`config.mk`:
```
export PLATFORM = ihp-sg13g2
export DESIGN_NAME = uart_cmd_parser
export DESIGN_NICKNAME = d
export VERILOG_FILES = /design/src/rtl/uart_cmd_pkg.sv /design/src/rtl/byte_timeout.sv /design/src/rtl/uart_cmd_parser.sv
export SDC_FILE = /design/constraint.sdc
export NUM_CORES = 1
export LEC_CHECK = 0
export ABC_AREA = 1
export BUFFER_PORTS_ARGS = -buffer_cell sg13g2_buf_2
export CORE_ASPECT_RATIO = 1.4
export CORE_MARGIN = 25
export CORE_UTILIZATION = 25
export CTS_CLUSTER_SIZE = 5
export DETAILED_ROUTE_END_ITERATION = 8
export GPL_TIMING_DRIVEN = 1
export SKIP_LAST_GASP = 1
export SYNTH_ARGS = -nofsm -noshare
export SYNTH_HDL_FRONTEND = slang
export SYNTH_HIERARCHICAL = 1
export SYNTH_SLANG_ARGS = --single-unit
```
`constraint.sdc`:
```
create_clock -name clk_50m -period 3.2 [get_ports clk_50m]
set_clock_uncertainty 0.2 [all_clocks]
set_input_delay 0.32 -clock clk_50m [delete_from_list [all_inputs] [get_ports clk_50m]]
set_output_delay 0.32 -clock clk_50m [all_outputs]
set_load 0.05 [all_outputs]
```
`src/rtl/uart_cmd_pkg.sv`:
```
// Shared constants for the UART command parser: frame headers, command
// codes, reply status codes and the parser state encoding.
package uart_cmd_pkg;

    localparam logic [7:0] HDR_RX = 8'hA5;  // first byte of every command frame
    localparam logic [7:0] HDR_TX = 8'h5A;  // first byte of every reply

    localparam logic [7:0] CMD_TOGGLE = 8'h01;
    localparam logic [7:0] CMD_WRITE  = 8'h02;
    localparam logic [7:0] CMD_READ   = 8'h03;

    localparam logic [7:0] ST_OK       = 8'h00;
    localparam logic [7:0] ST_BAD_CSUM = 8'hE1;
    localparam logic [7:0] ST_BAD_IDX  = 8'hE2;
    localparam logic [7:0] ST_BAD_CMD  = 8'hE3;

    typedef enum logic [3:0] {
        IDLE,
        GET_CMD,
        GET_DATA,
        GET_CSUM,
        EXEC,
        TX_B0,
        TX_B1,
        TX_B2,
        TX_WAIT
    } state_e;

endpackage

```
`src/rtl/byte_timeout.sv`:
```
// Inter-byte timeout counter. Counts while enabled, restarts on clear, and
// flags expired for one cycle when TIMEOUT_CYCLES-1 is reached.
module byte_timeout #(
    parameter int TIMEOUT_CYCLES = 500000
) (
    input  logic clk,
    input  logic reset_n,
    input  logic clear,
    input  logic enable,
    output logic expired
);

    // Guard keeps the counter at least one bit wide for tiny timeouts.
    localparam int              CNT_W = (TIMEOUT_CYCLES > 1) ? $clog2(TIMEOUT_CYCLES) : 1;
    localparam logic [CNT_W-1:0] LAST = CNT_W'(TIMEOUT_CYCLES - 1);

    logic [CNT_W-1:0] cnt_q;
    logic [CNT_W-1:0] cnt_d;

    assign expired = enable && (cnt_q == LAST);

    // Next count: idle or a fresh byte parks the counter at zero.
    always_comb begin
        // NOTE: assign a default first so every path drives cnt_d (no latch).
        cnt_d = cnt_q + 1'b1;
        if (clear || !enable || expired) begin
            cnt_d = '0;
        end
    end

    // Counter register.
    always_ff @(posedge clk or negedge reset_n) begin
        // NOTE: sequential state uses non-blocking assignments only.
        if (!reset_n) begin
            cnt_q <= '0;
        end else begin
            cnt_q <= cnt_d;
        end
    end

endmodule

```
`src/rtl/uart_cmd_parser.sv`:
```
// Command parser: receives {A5, CMD, DATA, CSUM} frames byte by byte,
// executes toggle/write/read on the LED register and sends a 3-byte reply
// {5A, status, led}. LED_W must be between 1 and 8.
module uart_cmd_parser
    import uart_cmd_pkg::*;
#(
    parameter int TIMEOUT_CYCLES = 500000,
    parameter int LED_W          = 6
) (
    input  logic             clk_50m,
    input  logic             reset_n,
    input  logic [7:0]       rx_data,
    input  logic             rx_done,
    output logic [7:0]       tx_data,
    output logic             tx_valid,
    input  logic             tx_busy,
    output logic [LED_W-1:0] led
);

    state_e           state_q, state_d;
    logic             rx_done_q;
    logic             rx_armed_q;  // blocks a level that was already high at reset release
    logic             tx_busy_q;
    logic [7:0]       cmd_q, cmd_d;
    logic [7:0]       data_q, data_d;
    logic [7:0]       status_q, status_d;
    logic             csum_ok_q, csum_ok_d;
    logic [1:0]       tx_idx_q, tx_idx_d;
    logic [LED_W-1:0] led_q, led_d;

    logic rx_edge;
    logic tx_fall;
    logic in_frame;
    logic expired;

    assign rx_edge  = rx_armed_q && rx_done && !rx_done_q;
    assign tx_fall  = tx_busy_q && !tx_busy;
    assign in_frame = state_q inside {GET_CMD, GET_DATA, GET_CSUM};
    assign led      = led_q;

    byte_timeout #(
        .TIMEOUT_CYCLES(TIMEOUT_CYCLES)
    ) u_timeout (
        .clk     (clk_50m),
        .reset_n (reset_n),
        .clear   (rx_edge),
        .enable  (in_frame),
        .expired (expired)
    );

    // State register.
    always_ff @(posedge clk_50m or negedge reset_n) begin
        if (!reset_n) begin
            state_q <= IDLE;
        end else begin
            state_q <= state_d;
        end
    end

    // Next state: a byte always beats a simultaneous timeout.
    always_comb begin
        state_d = state_q;
        case (state_q)
            IDLE:     if (rx_edge && rx_data == HDR_RX) state_d = GET_CMD;
            GET_CMD:  if (rx_edge) state_d = GET_DATA; else if (expired) state_d = IDLE;
            GET_DATA: if (rx_edge) state_d = GET_CSUM; else if (expired) state_d = IDLE;
            GET_CSUM: if (rx_edge) state_d = EXEC;     else if (expired) state_d = IDLE;
            EXEC:     state_d = TX_B0;
            TX_B0, TX_B1, TX_B2: if (!tx_busy) state_d = TX_WAIT;
            TX_WAIT: begin
                if (tx_fall) begin
                    case (tx_idx_q)
                        2'd0:    state_d = TX_B1;
                        2'd1:    state_d = TX_B2;
                        default: state_d = IDLE;
                    endcase
                end
            end
            default:  state_d = IDLE;
        endcase
    end

    // Datapath next values: capture frame fields, execute, count reply bytes.
    always_comb begin
        cmd_d     = cmd_q;
        data_d    = data_q;
        csum_ok_d = csum_ok_q;
        status_d  = status_q;
        led_d     = led_q;
        tx_idx_d  = tx_idx_q;
        case (state_q)
            GET_CMD:  if (rx_edge) cmd_d = rx_data;
            GET_DATA: if (rx_edge) data_d = rx_data;
            GET_CSUM: if (rx_edge) csum_ok_d = (rx_data == (cmd_q ^ data_q));
            EXEC: begin
                tx_idx_d = 2'd0;
                if (!csum_ok_q) begin
                    status_d = ST_BAD_CSUM;
                end else begin
                    case (cmd_q)
                        CMD_TOGGLE: begin
                            if ({24'd0, data_q} < LED_W) begin
                                led_d    = led_q ^ (LED_W'(1) << data_q);
                                status_d = ST_OK;
                            end else begin
                                status_d = ST_BAD_IDX;
                            end
                        end
                        CMD_WRITE: begin
                            led_d    = data_q[LED_W-1:0];
                            status_d = ST_OK;
                        end
                        CMD_READ: status_d = ST_OK;
                        default:  status_d = ST_BAD_CMD;
                    endcase
                end
            end
            TX_WAIT:  if (tx_fall) tx_idx_d = tx_idx_q + 2'd1;
            default:  ;
        endcase
    end

    // Datapath and input-sampling registers.
    always_ff @(posedge clk_50m or negedge reset_n) begin
        if (!reset_n) begin
            rx_done_q  <= 1'b0;
            rx_armed_q <= 1'b0;
            tx_busy_q  <= 1'b0;
            cmd_q      <= 8'h00;
            data_q     <= 8'h00;
            csum_ok_q  <= 1'b0;
            status_q   <= 8'h00;
            tx_idx_q   <= 2'd0;
            led_q      <= '0;
        end else begin
            rx_done_q  <= rx_done;
            rx_armed_q <= 1'b1;
            tx_busy_q  <= tx_busy;
            cmd_q      <= cmd_d;
            data_q     <= data_d;
            csum_ok_q  <= csum_ok_d;
            status_q   <= status_d;
            tx_idx_q   <= tx_idx_d;
            led_q      <= led_d;
        end
    end

    // Outputs: a reply byte is offered only while the transmitter is free.
    always_comb begin
        tx_data = 8'h00;
        case (state_q)
            TX_B0:   tx_data = HDR_TX;
            TX_B1:   tx_data = status_q;
            TX_B2:   tx_data = 8'(led_q);
            default: tx_data = 8'h00;
        endcase
        tx_valid = (state_q inside {TX_B0, TX_B1, TX_B2}) && !tx_busy;
    end

endmodule

```
## After elaboration in Yosys (flattened, before gate mapping)

Cells that the tools add are included.

- Memories: 0
- Bits in read-only memories: 0
- Logic and storage cells: 79
- Register bits: 59
- RAM bits: 0
- Output and inout port bits: 15
- Latch bits: 0

- Divide/modulo/power cells: 0
- Order comparisons: 1
- Bitwise logic cells: 2
- Shift-type cells: 1
- Multiply operators: 0
- Mux-type cells: 18
- Reduce and logical (&&, ||, !) cells: 25
- Equal/unequal tests: 19
- $add $sub $neg: 2

Operator list:

| cell | count |
|---|---|
| $mux W4 | 7 |
| $pmux W4 S7 | 1 |
| $pmux W8 S3 | 1 |
| $add A19 B1 Y19 const B | 1 |
| $eq A19 B19 Y1 const B | 1 |
| $mux W19 | 1 |
| $eq A4 B3 Y1 const B | 4 |
| $eq A8 B2 Y1 const B | 2 |
| $mux W8 | 2 |
| $pmux W8 S2 | 1 |
| $pmux W6 S2 | 1 |
| $eq A4 B2 Y1 const B | 2 |
| $eq A8 B1 Y1 const B | 1 |
| $eq A8 B8 Y1 | 1 |
| $eq A8 B8 Y1 const B | 1 |
| $lt A8 B3 Y1 const B | 1 |
| $ne A2 B2 Y1 const B | 4 |
| $reduce_and A2 Y1 | 4 |
| $shl A1 B8 Y6 const A | 1 |
| $xor A8 B8 Y8 | 1 |
| $logic_and A1 B1 Y1 | 6 |
| $mux W6 | 1 |
| $pmux W3 S2 | 1 |
| $reduce_bool A3 Y1 | 2 |
| 16 further kinds | 20 |

## Longest topological paths before layout

Gate-level depths: netlist of the first run.

- Depth in word-level cells: 6
- Depth in mapped cells: 11
- Mapped depth without buffers: 11

## Cells and area by module

Netlist of the first run, hierarchy kept.

By module, submodules not included:

| module | cells each | area an instance (µm²) | instances |
|---|---|---|---|
| uart_cmd_parser | 285 | 3821.1 | 1 |
| byte_timeout | 105 | 1629.3 | 1 |

## Worst setup path before layout of the first run

OpenSTA, ideal clock, no wires.

- Path kind: register to output
- Start point: register state_q[2]
- End point: output port tx_data[5]
- Required time: 2.680 ns
- Stages on the path, launching flop included: 7
- Setup slack: 1.511 ns
- Path buffers: 0
- Arrival: 1.169 ns
- Path through: dfrbpq_1 -> nand2_2 -> nor3_1 -> inv_1 -> nor2_1 -> inv_1 -> o21ai_1

- Longest elaborated chain between the ends: 2
- Elaborated cells on any way between the ends: 4
- Classes of those cells: eq/ne: 3; mux: 1

RTL lines:

| element | line | RTL |
|---|---|---|
| from (decl) | uart_cmd_parser.sv:20 | `state_e state_q, state_d;` |
| from (signal assigned) | uart_cmd_parser.sv:56 | `state_q <= state_d;` |
| $eq A4 B3 Y1 | uart_cmd_parser.sv:151 | `case (state_q)` |
| $pmux W8 S3 * | uart_cmd_parser.sv:151 |  |
| to (decl) | uart_cmd_parser.sv:14 | `output logic [7:0] tx_data,` |

Every way passes the cells marked *; elsewhere a longest branch is shown, timed or not.

## Final worst setup path of the first run

- Start point: register u_timeout.cnt_q[0]
- End point: register u_timeout.cnt_q[18]

- Longest elaborated chain between the ends: 4
- Elaborated cells on any way between the ends: 5
- Classes of those cells: add/sub: 1; eq/ne: 1; mux: 1; reduce/logical: 2

RTL lines:

| element | line | RTL |
|---|---|---|
| from (decl) | byte_timeout.sv:17 | `logic [CNT_W-1:0] cnt_q;` |
| from (signal assigned) | byte_timeout.sv:37 | `cnt_q <= cnt_d;` |
| branches (longest 3 deep; another with $add A19 B1 Y19) | -- |  |
| $mux W19 * | byte_timeout.sv:26 | `if (clear \|\| !enable \|\| expired) begin` |
| net u_timeout.cnt_d[18] | byte_timeout.sv:18 | `logic [CNT_W-1:0] cnt_d;` |

Mark *: on every way through the listed nets, which the timed path passes.
A chain may end at the register's enable or synchronous reset.

==> results of run 1 <==
[through the flow]
| step | instances | setup slack (ns) |
|---|---|---|
| global route | 437 | 1.03 |
| finish | 437 | 1.28 |
| CTS | 437 | 1.28 |
| detailed placement | 426 | 1.30 |
| global placement | 426 | 1.39 |
| floorplan | 390 | 1.51 |
[logic make-up after synthesis]
kind of cell    after synthesis  share of synthesized area
flops                        54                      0.485
buf+inv                      61                     0.0632
other cells                   1                    0.00133
mux                           2                    0.00666
simple gates                223                      0.344
xor+xnor                     17                     0.0453
compound gates               32                     0.0543
[critical path, delay by kind of cell (launching register included)]
kind,cells,cell delay [ns]
and+or+nand+nor,9,1.39
DFF,1,0.21
[worst max-delay path by stage]
stage / cells after the start / startpoint / slack (ns) / to
floorplan: 6 / state_q[2]$_DFFE_PN0P_ / 1.51 / tx_data[5]
global placement: 9 / u_timeout/cnt_q[0]$_DFF_PN0_ / 1.39 / u_timeout/cnt_q[18]$_DFF_PN0_
detailed placement: 9 / u_timeout/cnt_q[0]$_DFF_PN0_ / 1.30 / u_timeout/cnt_q[18]$_DFF_PN0_
CTS: 9 / u_timeout/cnt_q[0]$_DFF_PN0_ / 1.28 / u_timeout/cnt_q[18]$_DFF_PN0_
global route: 9 / u_timeout/cnt_q[0]$_DFF_PN0_ / 1.03 / u_timeout/cnt_q[18]$_DFF_PN0_
finish: 9 / u_timeout/cnt_q[0]$_DFF_PN0_ / 1.28 / u_timeout/cnt_q[18]$_DFF_PN0_
[cell usage after synthesis (all sizes together)]
master | count | share of area
a21oi | 7 | 0.012
xnor2 | 15 | 0.040
dfrbpq | 54 | 0.49
nor4 | 6 | 0.014
nor3 | 37 | 0.067
nor2b | 8 | 0.015
xor2 | 2 | 0.0053
buf | 2 | 0.0027
nand2b | 6 | 0.010
nand3 | 18 | 0.030
nand3b | 2 | 0.0047
nand2 | 83 | 0.11
o21ai | 23 | 0.038
a22oi | 1 | 0.0020
inv | 59 | 0.061
and2 | 1 | 0.0017
and3 | 1 | 0.0023
nor2 | 57 | 0.078
and4 | 1 | 0.0027
mux2 | 2 | 0.0067
a21o | 1 | 0.0023
tiehi | 1 | 0.0013
nand4 | 3 | 0.0060
[routing by layer]
metal / vias up / GRT usage / share of wire
Metal4: 0 / 0 / 0.027
Metal1: 1380 / - / -
Metal3: 45 / 0.0484 / 0.39
Metal2: 1178 / 0.0953 / 0.58
Metal5: - / 0 / 0
[state kept, by name (all words and copies together), names as in the netlist]
signal / count
data_q: 8
state_q: 4
rx_armed_q: 1
tx_idx_q: 2
rx_done_q: 1
status_q: 3
u_timeout/cnt_q: 19
cmd_q: 8
tx_busy_q: 1
led: 6
csum_ok_q: 1
[layout make-up]
| cell class | instances | area share |
|---|---|---|
| flip-flops and latches | 54 | 0.442 |
| clock buffers | 9 | 0.0355 |
| inverters | 59 | 0.0552 |
| tie cells | 1 | 0.00121 |
| repair buffers | 38 | 0.0540 |
| clock inverters | 2 | 0.00182 |
| multi-input cells | 274 | 0.410 |
[power by group through the flow]
stage	sequential, uW	clock [uW]	combinational, uW
finish	1230	369	491
global route	1240	404	561
CTS	1230	381	491
detailed placement	1240	0	488
global placement	1230	0	478
floorplan	1200	0	389
==> results.ini, run 1 <==
[timing]
holdWs_ns=0.0436
fin_crit_sh=0.600
finalCriticalPeriod_ns=1.92
finalSetupViolCount=0
worst_pin_slew_ns=0.282
rsz0062_at_grt=no
maxSlewHeadroom=0.887
fmax_ghz=0.521
hold_viol_final=0
maxSlewViolCount=0
fin_tns_setup_ns=0
drv_fanout=0

[synth]
yosysWarnings=4
syn_inst=390
ys_seq_elements=54
syn_nets=402
synth.yosys.seq_area_share=0.485
syn_area_um2=5450
synth_cell_types=30
synth.avg_cell_area_um2=14.0

[pwr]
pwr-share-clk=0.177
seqPwrFrac=0.588
intPower_uw=1540
netSwitchingFraction=0.262
share_comb_of_total_power=0.236
power_density_nw_per_um2=349
power.total_uw=2090
ir_worst_vdd_uv=12300
p_leak_uw=0.967
power.switching_uw=547

[hold_path]
hold_path_class=input port to flop
hold_path_depth=1
holdPathEnd=rx_done_q$_DFF_PN0_
hp-start=rx_done

[route]
ant_nets=0
routed_via_density=5.96
wl_metal2_um=5530
metal4_length_um=259
drtPass1Iterations=4
metal3_length_um=3740
dr_total_vias=2603
drc=0
routed_wl_um=9530
drt_iter0_markers=139
post_drt_wl_per_cell_um=21.8

[cells_and_area]
final_net_count=449
n_fill_cell=1448
n_antenna_cell=0
multi_input_area_um2=2450
regArea_um2=2650
stdcell_area_um2=5980
final_cell_mix=79 x nand2_1, 58 x inv_1, 54 x nor2_1, 54 x dfrbpq_1, 33 x nor3_1
final_common_cell=nand2_1
final_core_util=0.283
layout-drive-gt1-share=0.119
syn_to_final_growth_pct=9.75

[floorplan]
core_um2=21100
fp-row-count=45
ios=27
fp.dieW_um=175
die_h_um=225
well_tap_count=0
start_util=0.258
die_area_um2=39300

[cts]
cts_tree=done
cts_root_buffer=buf_8
h-tree-depth=3
cts_buffer_depth=2
cts_buffers=9
cts_sinks=54
cts_resized=0
clock_latency_ns=0.17
hold_buffers=0
cts.clk_slew.worst_paths_ns=0.03
cts_setup_buffers=0

[global_routing]
grt_pass1_vias=2632
grt_max_degree=9
grtUsageTotal=0.0346
antenna_found_initial=0
grt_remaining_overflow=0
grt_pass1_wl_um=16000

[outcome]
status=complete, no violations

[critical_path]
critPathMaxStageDelay_ns=0.24
crit_slowest_cell=nand4_1
required_ns=3.06
worstSetupStartpointType=flop
cp_common_cell=nor3_2
r2r.worst_path.cells=9
worstReg2RegEnd=u_timeout/cnt_q[18]$_DFF_PN0_
crit_chain=nand3_1 -> nor3_2 -> nand4_1 -> nor3_2 -> nand4_1 -> nor3_2 -> nand3_1 -> nand2_1 -> nor2b_2
rrSetupSlack_ns=1.28
path_max_fanout=5
critPathCaptureType=flop
r2r_start=u_timeout/cnt_q[0]$_DFF_PN0_
cp.arrival_ns=1.78
critical_path_class=flop to flop

[run]
cap_violations=0

[placement]
io_buffers=26
dpl.hpwl_um=7720
routabilityCongestion=0.493
dpl_cell_area_um2=5760

(Power assumes the default switching activity.)
==> inputs of run 2 (changes only) <==
Clock period 3.2 ns to 1.95 ns, I/O delays scaled along.
==> run 2 against run 1 <==
  * Clock-buffer cell count is the same
  * Core utilization grew 0.83 points
  * Combinational power grew 73%
  * Total power grew 67%
  * Largest cell class unchanged
  * Highest routed layer unchanged
==> results.ini, run 2 (synthesis results as in run 1) <==
[outcome]
status=complete, no violations

[route]
routed_wl_um=9840  ; +3.3%
ant_nets=0  ; unchanged
drt_iter0_markers=138  ; -0.72%
post_drt_wl_per_cell_um=21.7  ; -0.36%
routed_via_density=5.77  ; -3.2%
drc=0  ; unchanged
dr_total_vias=2613  ; +0.38%
drtPass1Iterations=4  ; unchanged

[cts]
cts_buffers=9  ; unchanged
cts.clk_slew.worst_paths_ns=0.03  ; about the same
cts_buffer_depth=2  ; unchanged
clock_latency_ns=0.18  ; about the same
h-tree-depth=3  ; unchanged
cts_tree=done
cts_root_buffer=buf_8
cts_sinks=54  ; unchanged

[timing]
worst_pin_slew_ns=0.451  ; +0.169 ns
finalSetupViolCount=0  ; unchanged
fin_crit_sh=0.944  ; +0.344
rsz0062_at_grt=yes
maxSlewHeadroom=0.820  ; -0.0674
fin_tns_setup_ns=0  ; unchanged
finalCriticalPeriod_ns=1.84  ; -0.0790 ns
fmax_ghz=0.543  ; +4.3%
maxSlewViolCount=0  ; unchanged
drv_fanout=0  ; unchanged
hold_viol_final=0  ; unchanged

[critical_path]
crit_chain=nand3_1 -> nor3_2 -> nand4_1 -> nor3_2 -> nand4_1 -> nor3_2 -> nand3_1 -> nand2_1 -> nor2b_2
critPathCaptureType=flop
cp.arrival_ns=1.70  ; -0.08 ns
path_max_fanout=5  ; unchanged
critical_path_class=flop to flop
crit_slowest_cell=nand4_1
required_ns=1.81  ; -1.25 ns
critPathMaxStageDelay_ns=0.21  ; -0.03 ns
cp_common_cell=nor3_2
worstSetupStartpointType=flop

[run]
cap_violations=0  ; unchanged

[cells_and_area]
final_core_util=0.291  ; +0.00832
syn_to_final_growth_pct=13.0
final_cell_mix=79 x nand2_1, 58 x inv_1, 54 x nor2_1, 50 x dfrbpq_1, 33 x nor3_1
top_register=u_timeout/cnt_q
regArea_um2=2650  ; +0.27%
layout-drive-gt1-share=0.132  ; +0.0135
n_antenna_cell=0  ; unchanged
final_common_cell=nand2_1
final_net_count=465  ; +3.6%
largest_register_ffs=19  ; unchanged
top_regs=u_timeout/cnt_q: 19 flops, cmd_q: 8 flops, data_q: 8 flops
multi_input_area_um2=2470  ; +0.52%
n_fill_cell=1466  ; +1.2%
stdcell_area_um2=6160  ; +2.9%

[floorplan]
fp.dieW_um=175  ; unchanged
die_area_um2=39300  ; unchanged
well_tap_count=0  ; unchanged
die_h_um=225  ; unchanged
ios=27  ; unchanged
core_um2=21100  ; unchanged
start_util=0.258  ; unchanged
fp-row-count=45  ; unchanged

[pwr]
p_leak_uw=0.952  ; -1.5%
power.total_uw=3480  ; +67%
power_density_nw_per_um2=565  ; +62%
ir_worst_vdd_uv=9210  ; -25%

[global_routing]
grt_pass1_vias=2662  ; +1.1%
use_metal2=0.0992  ; +0.00382
grtUsageTotal=0.0351  ; +0.000445
grt_max_degree=9  ; unchanged
grt_pass1_wl_um=16000  ; +0.36%
antenna_found_initial=0  ; unchanged
grt_remaining_overflow=0  ; unchanged
metal3_usage=0.0470  ; -0.00140
use_metal4=0  ; unchanged
busiest_layer=Metal2

[placement]
routabilityCongestion=0.493  ; unchanged
io_buffers=26  ; unchanged
dpl_cell_area_um2=5810  ; +0.82%
dpl.hpwl_um=7850  ; +1.7%

[hold_path]
hold_path_class=input port to flop

-- run 2: cell count changes in the layout (fill, tap and decap cells not counted), sizes merged --
cell,delta
buf,+12
dlygate4sd3,+4
-- run 2: area by class of cell --
class	instances	share of cell area
clock buffers	9	0.0345
multi-input cells	274	0.400
inverters	59	0.0536
tie cells	1	0.00118
repair buffers	54	0.0778
flip-flops and latches	54	0.431
clock inverters	2	0.00177
-- run 2: metrics by stage --
stage	cells	hold WS (ns)	worst slack [ns]
floorplan	390	0.0272	0.280
global placement	432	0.0710	0.212
detailed placement	432	0.0880	0.137
CTS	447	0.00488	0.127
global route	453	0.0168	-0.00599
finish	453	0.0157	0.109
-- run 2: worst max-delay path, delay by kind of cell (launching register included) --
kind,cells,cell delay [ns]
and+or+nand+nor,9,1.32
DFF,1,0.19
-- run 2: repair_timing --
item	CTS	global route
setup buffers	0	6
hold buffers	4	0
endpoints found under the setup margin	0	8
hold endpoints to repair	4	0
gates resized for setup	0	6
-- run 2: per-layer routing --
metal | part of all wire | vias to the layer above | routed length, um
Metal5 | 0 | - | 0
Metal4 | 0.018 | 0 | 175
Metal3 | 0.37 | 35 | 3690
Metal2 | 0.61 | 1166 | 5980
Metal1 | - | 1412 | -
-- run 2: final timing paths --
kind                                              startpoint                            end  slack (ns)  depth (start not counted)
min in group asynchronous                            reset_n          data_q[5]$_DFFE_PN0P_        0.04                          1
worst max register to register  u_timeout/cnt_q[1]$_DFF_PN0_  u_timeout/cnt_q[18]$_DFF_PN0_        0.11                          9
worst min register to register       status_q[6]$_DFFE_PN0P_        status_q[6]$_DFFE_PN0P_        0.10                          2
worst min-delay path                              rx_data[7]          data_q[7]$_DFFE_PN0P_        0.02                          3
max in group asynchronous                            reset_n  u_timeout/cnt_q[10]$_DFF_PN0_        1.01                          3
worst max-delay path            u_timeout/cnt_q[1]$_DFF_PN0_  u_timeout/cnt_q[18]$_DFF_PN0_        0.11                          9
-- run 2: where the power goes --
group | switching [uW] | internal (uW)
clock network | 270 | 343
logic | 497 | 351
registers | 160 | 1860
total | 927 | 2550
==> inputs of run 3 (changes only) <==
Settings changed: ABC_AREA 1 to unset.
==> run 3 against run 2 <==
  * Area after synthesis rose by 3.5%
  * Final area grew 0.44%
  * Via count rose by 0.27%
  * Final cell count down 14%
  * Largest power group unchanged
==> results.ini, run 3 <==
[cts]
cts_sinks=54  ; unchanged
cts_resized=0  ; unchanged
h-tree-depth=3  ; unchanged
cts_root_buffer=buf_8
clock_latency_ns=0.18  ; about the same
cts.clk_slew.worst_paths_ns=0.03  ; about the same
cts_buffer_depth=2  ; unchanged
hold_buffers=3  ; -1
cts_tree=done
cts_setup_buffers=0  ; unchanged
cts_buffers=9  ; unchanged

[floorplan]
well_tap_count=0  ; unchanged
fp.dieW_um=177  ; +1.2%
fp-row-count=46  ; +2.2%
die_area_um2=40300  ; +2.6%
core_um2=22000  ; +3.8%
ios=27  ; unchanged
start_util=0.257  ; -0.000759
die_h_um=228  ; +1.3%

[route]
drc=0  ; unchanged
routed_via_density=6.72  ; +16%
ant_nets=0  ; unchanged
dr_total_vias=2620  ; +0.27%
metal4_length_um=457  ; +160%
metal3_length_um=3920  ; +6.3%
routed_wl_um=10900  ; +10%
drtPass1Iterations=4  ; unchanged
drt_iter0_markers=148  ; +7.2%
post_drt_wl_per_cell_um=27.8  ; +28%
wl_metal2_um=6480  ; +8.3%

[cells_and_area]
largest_register_ffs=19  ; unchanged
top_regs=u_timeout/cnt_q: 19 flops, cmd_q: 8 flops, data_q: 8 flops
n_antenna_cell=0  ; unchanged
final_net_count=402  ; -14%
n_fill_cell=1490  ; +1.6%
top_register=u_timeout/cnt_q
final_common_cell=dfrbpq_1
fin_cells=390  ; -14%
multi_input_area_um2=2710  ; +9.9%
regArea_um2=2650  ; -0.27%
syn_to_final_growth_pct=9.65
layout-drive-gt1-share=0.115  ; -0.0171
final_cell_mix=54 x dfrbpq_1, 28 x nand2_1, 27 x buf_2, 26 x o21ai_1, 24 x buf_1

[timing]
fin_crit_sh=0.893  ; -0.0511
fin_tns_setup_ns=0  ; unchanged
rsz0062_at_grt=no
finalSetupViolCount=0  ; unchanged
hold_viol_final=0  ; unchanged
maxSlewHeadroom=0.843  ; +0.0227
finalCriticalPeriod_ns=1.74  ; -0.0997 ns
worst_slack_ns=0.209  ; +0.0997 ns
worst_pin_slew_ns=0.394  ; -0.0568 ns
drv_fanout=0  ; unchanged
maxSlewViolCount=0  ; unchanged
fmax_ghz=0.574  ; +5.7%

[hold_path]
hold_path_depth=3  ; unchanged
hold_path_class=input port to flop

[global_routing]
grt_max_degree=9  ; unchanged
use_metal4=0.00266  ; +0.00266
grtUsageTotal=0.0379  ; +0.00280
antenna_found_initial=0  ; unchanged
metal3_usage=0.0502  ; +0.00318
grt_pass1_wl_um=17300  ; +7.6%
grt_remaining_overflow=0  ; unchanged
grt_pass1_vias=2600  ; -2.3%
use_metal2=0.105  ; +0.00597
busiest_layer=Metal2

[synth]
syn_area_um2=5640  ; +3.5%
synth_cell_types=35  ; +17%
synth.yosys.seq_area_share=0.469  ; -0.0164
yosysMostFrequentCell=dfrbpq_1
synthTopCellsByCount=54 x dfrbpq_1, 28 x nand2_1, 26 x o21ai_1, 20 x inv_1, 20 x nor3_1
yosysWarnings=4  ; unchanged
syn_inst=341  ; -13%
synth_top_area_share=0.469  ; -0.0164
synth_ff_type=dfrbpq_1
syn_nets=353  ; -12%
synthTopCellsByArea=dfrbpq_1 47%, o21ai_1 4.2%, nand2_1 3.6%
synth.avg_cell_area_um2=16.5  ; +18%
ys_seq_elements=54  ; unchanged
yosys.area.top_type=dfrbpq_1

[critical_path]
crit_slowest_cell=nor4_1
path_depth=6  ; -3
r2r.worst_path.cells=9  ; unchanged
critPathCaptureType=flop
path_max_fanout=8  ; +3
cpLargestDelayFamily=simple AND/OR/NAND/NOR gates
critical_path_class=input port to flop
required_ns=1.81  ; about the same
cp.arrival_ns=1.60  ; -0.10 ns
crit_chain=dlygate4sd3_1 -> buf_2 -> nand3b_1 -> nor4_1 -> buf_8 -> mux2_2
cp_num_buf_inv=3  ; +3
worstSetupStartpointType=input port
critPathMaxStageDelay_ns=0.40  ; +0.19 ns

[pwr]
power_density_nw_per_um2=562  ; -0.58%
ir_worst_vdd_uv=7250  ; -21%
p_leak_uw=1.01  ; +5.9%

[run]
cap_violations=0  ; unchanged

[placement]
dp_cells=376  ; -13%
io_buffers=26  ; unchanged
dpl.hpwl_um=8650  ; +10%
routabilityCongestion=0.474  ; -3.9%
pre_cts_ws_ns=0.356  ; +0.219 ns

[outcome]
status=complete, no violations

## run 3: cell count changes after synthesis, moves of 8 or more
cell	before	now
and2_1	1	9
mux2_1	2	11
nor2_1	54	12
inv_1	56	20
a221oi_1	0	9
nand2_1	79	28
xor2_1	2	14
nand4_1	3	15
buf_1	2	13
nor3_1	33	20
## run 3: where the power goes
group | total, uW | switching, uW | internal (uW)
clock | 608 | 265 | 343
combinational | 835 | 478 | 357
sequential | 2030 | 190 | 1840
## run 3: worst paths after layout
| path | from | end | slack [ns] |
|---|---|---|---|
| setup / recovery | rx_done | data_q[5]$_DFFE_PN0P_ | 0.21 |
| hold / removal | rx_data[0] | data_q[0]$_DFFE_PN0P_ | 0.02 |
| setup reg to reg | state_q[3]$_DFFE_PN0P_ | state_q[1]$_DFFE_PN0P_ | 0.31 |
| hold reg to reg | status_q[1]$_DFFE_PN0P_ | status_q[1]$_DFFE_PN0P_ | 0.09 |
| max in group asynchronous | reset_n | u_timeout/cnt_q[15]$_DFF_PN0_ | 0.99 |
| min in group asynchronous | reset_n | data_q[5]$_DFFE_PN0P_ | 0.05 |
## run 3: kinds of logic (layout without fill, tap and decap cells)
| family | count (synthesis) | count (layout) | synth area share |
|---|---|---|---|
| simple gates | 145 | 145 | 0.251 |
| compound gates | 64 | 64 | 0.119 |
| flops | 54 | 54 | 0.469 |
| buf+inv | 37 | 86 | 0.0495 |
| xor+xnor | 28 | 28 | 0.0721 |
| mux | 12 | 12 | 0.0389 |
| other cells | 1 | 1 | 0.00129 |
## run 3: worst register-to-register path, delay by kind of cell, from the launching register on
| family | cells | stage delay, ns |
|---|---|---|
| muxes | 1 | 0.12 |
| and+or+nand+nor | 6 | 0.82 |
| DFF | 1 | 0.22 |
| AOI/OAI and AO/OA | 2 | 0.17 |
## run 3: layout make-up
type / count / area share
Clock buffer: 9 / 0.0343
Inverter: 20 / 0.0176
Sequential cell: 54 / 0.428
Clock inverter: 2 / 0.00176
Multi-Input combinational cell: 249 / 0.438
Tie cell: 1 / 0.00117
Timing Repair Buffer: 55 / 0.0795
## run 3: metrics by stage
| step | power (uW) | cell area (um^2) | hold slack (ns) | util |
|---|---|---|---|---|
| 2_1_floorplan | 2620 | 5640 | 0.0272 | - |
| 3_3_place_gp | 2860 | 5910 | 0.0767 | 0.269 |
| 3_5_place_dp | 2870 | 5910 | 0.0802 | 0.269 |
| 4_1_cts | 3500 | 6190 | 0.00596 | 0.282 |
| 5_1_grt | 3650 | 6190 | 0.00777 | 0.282 |
| 6_report | 3480 | 6190 | 0.0188 | 0.282 |
## run 3: layer usage
layer	vias up	share of wire
Metal5	-	0
Metal4	0	0.042
Metal3	82	0.36
Metal2	1169	0.60
Metal1	1369	-
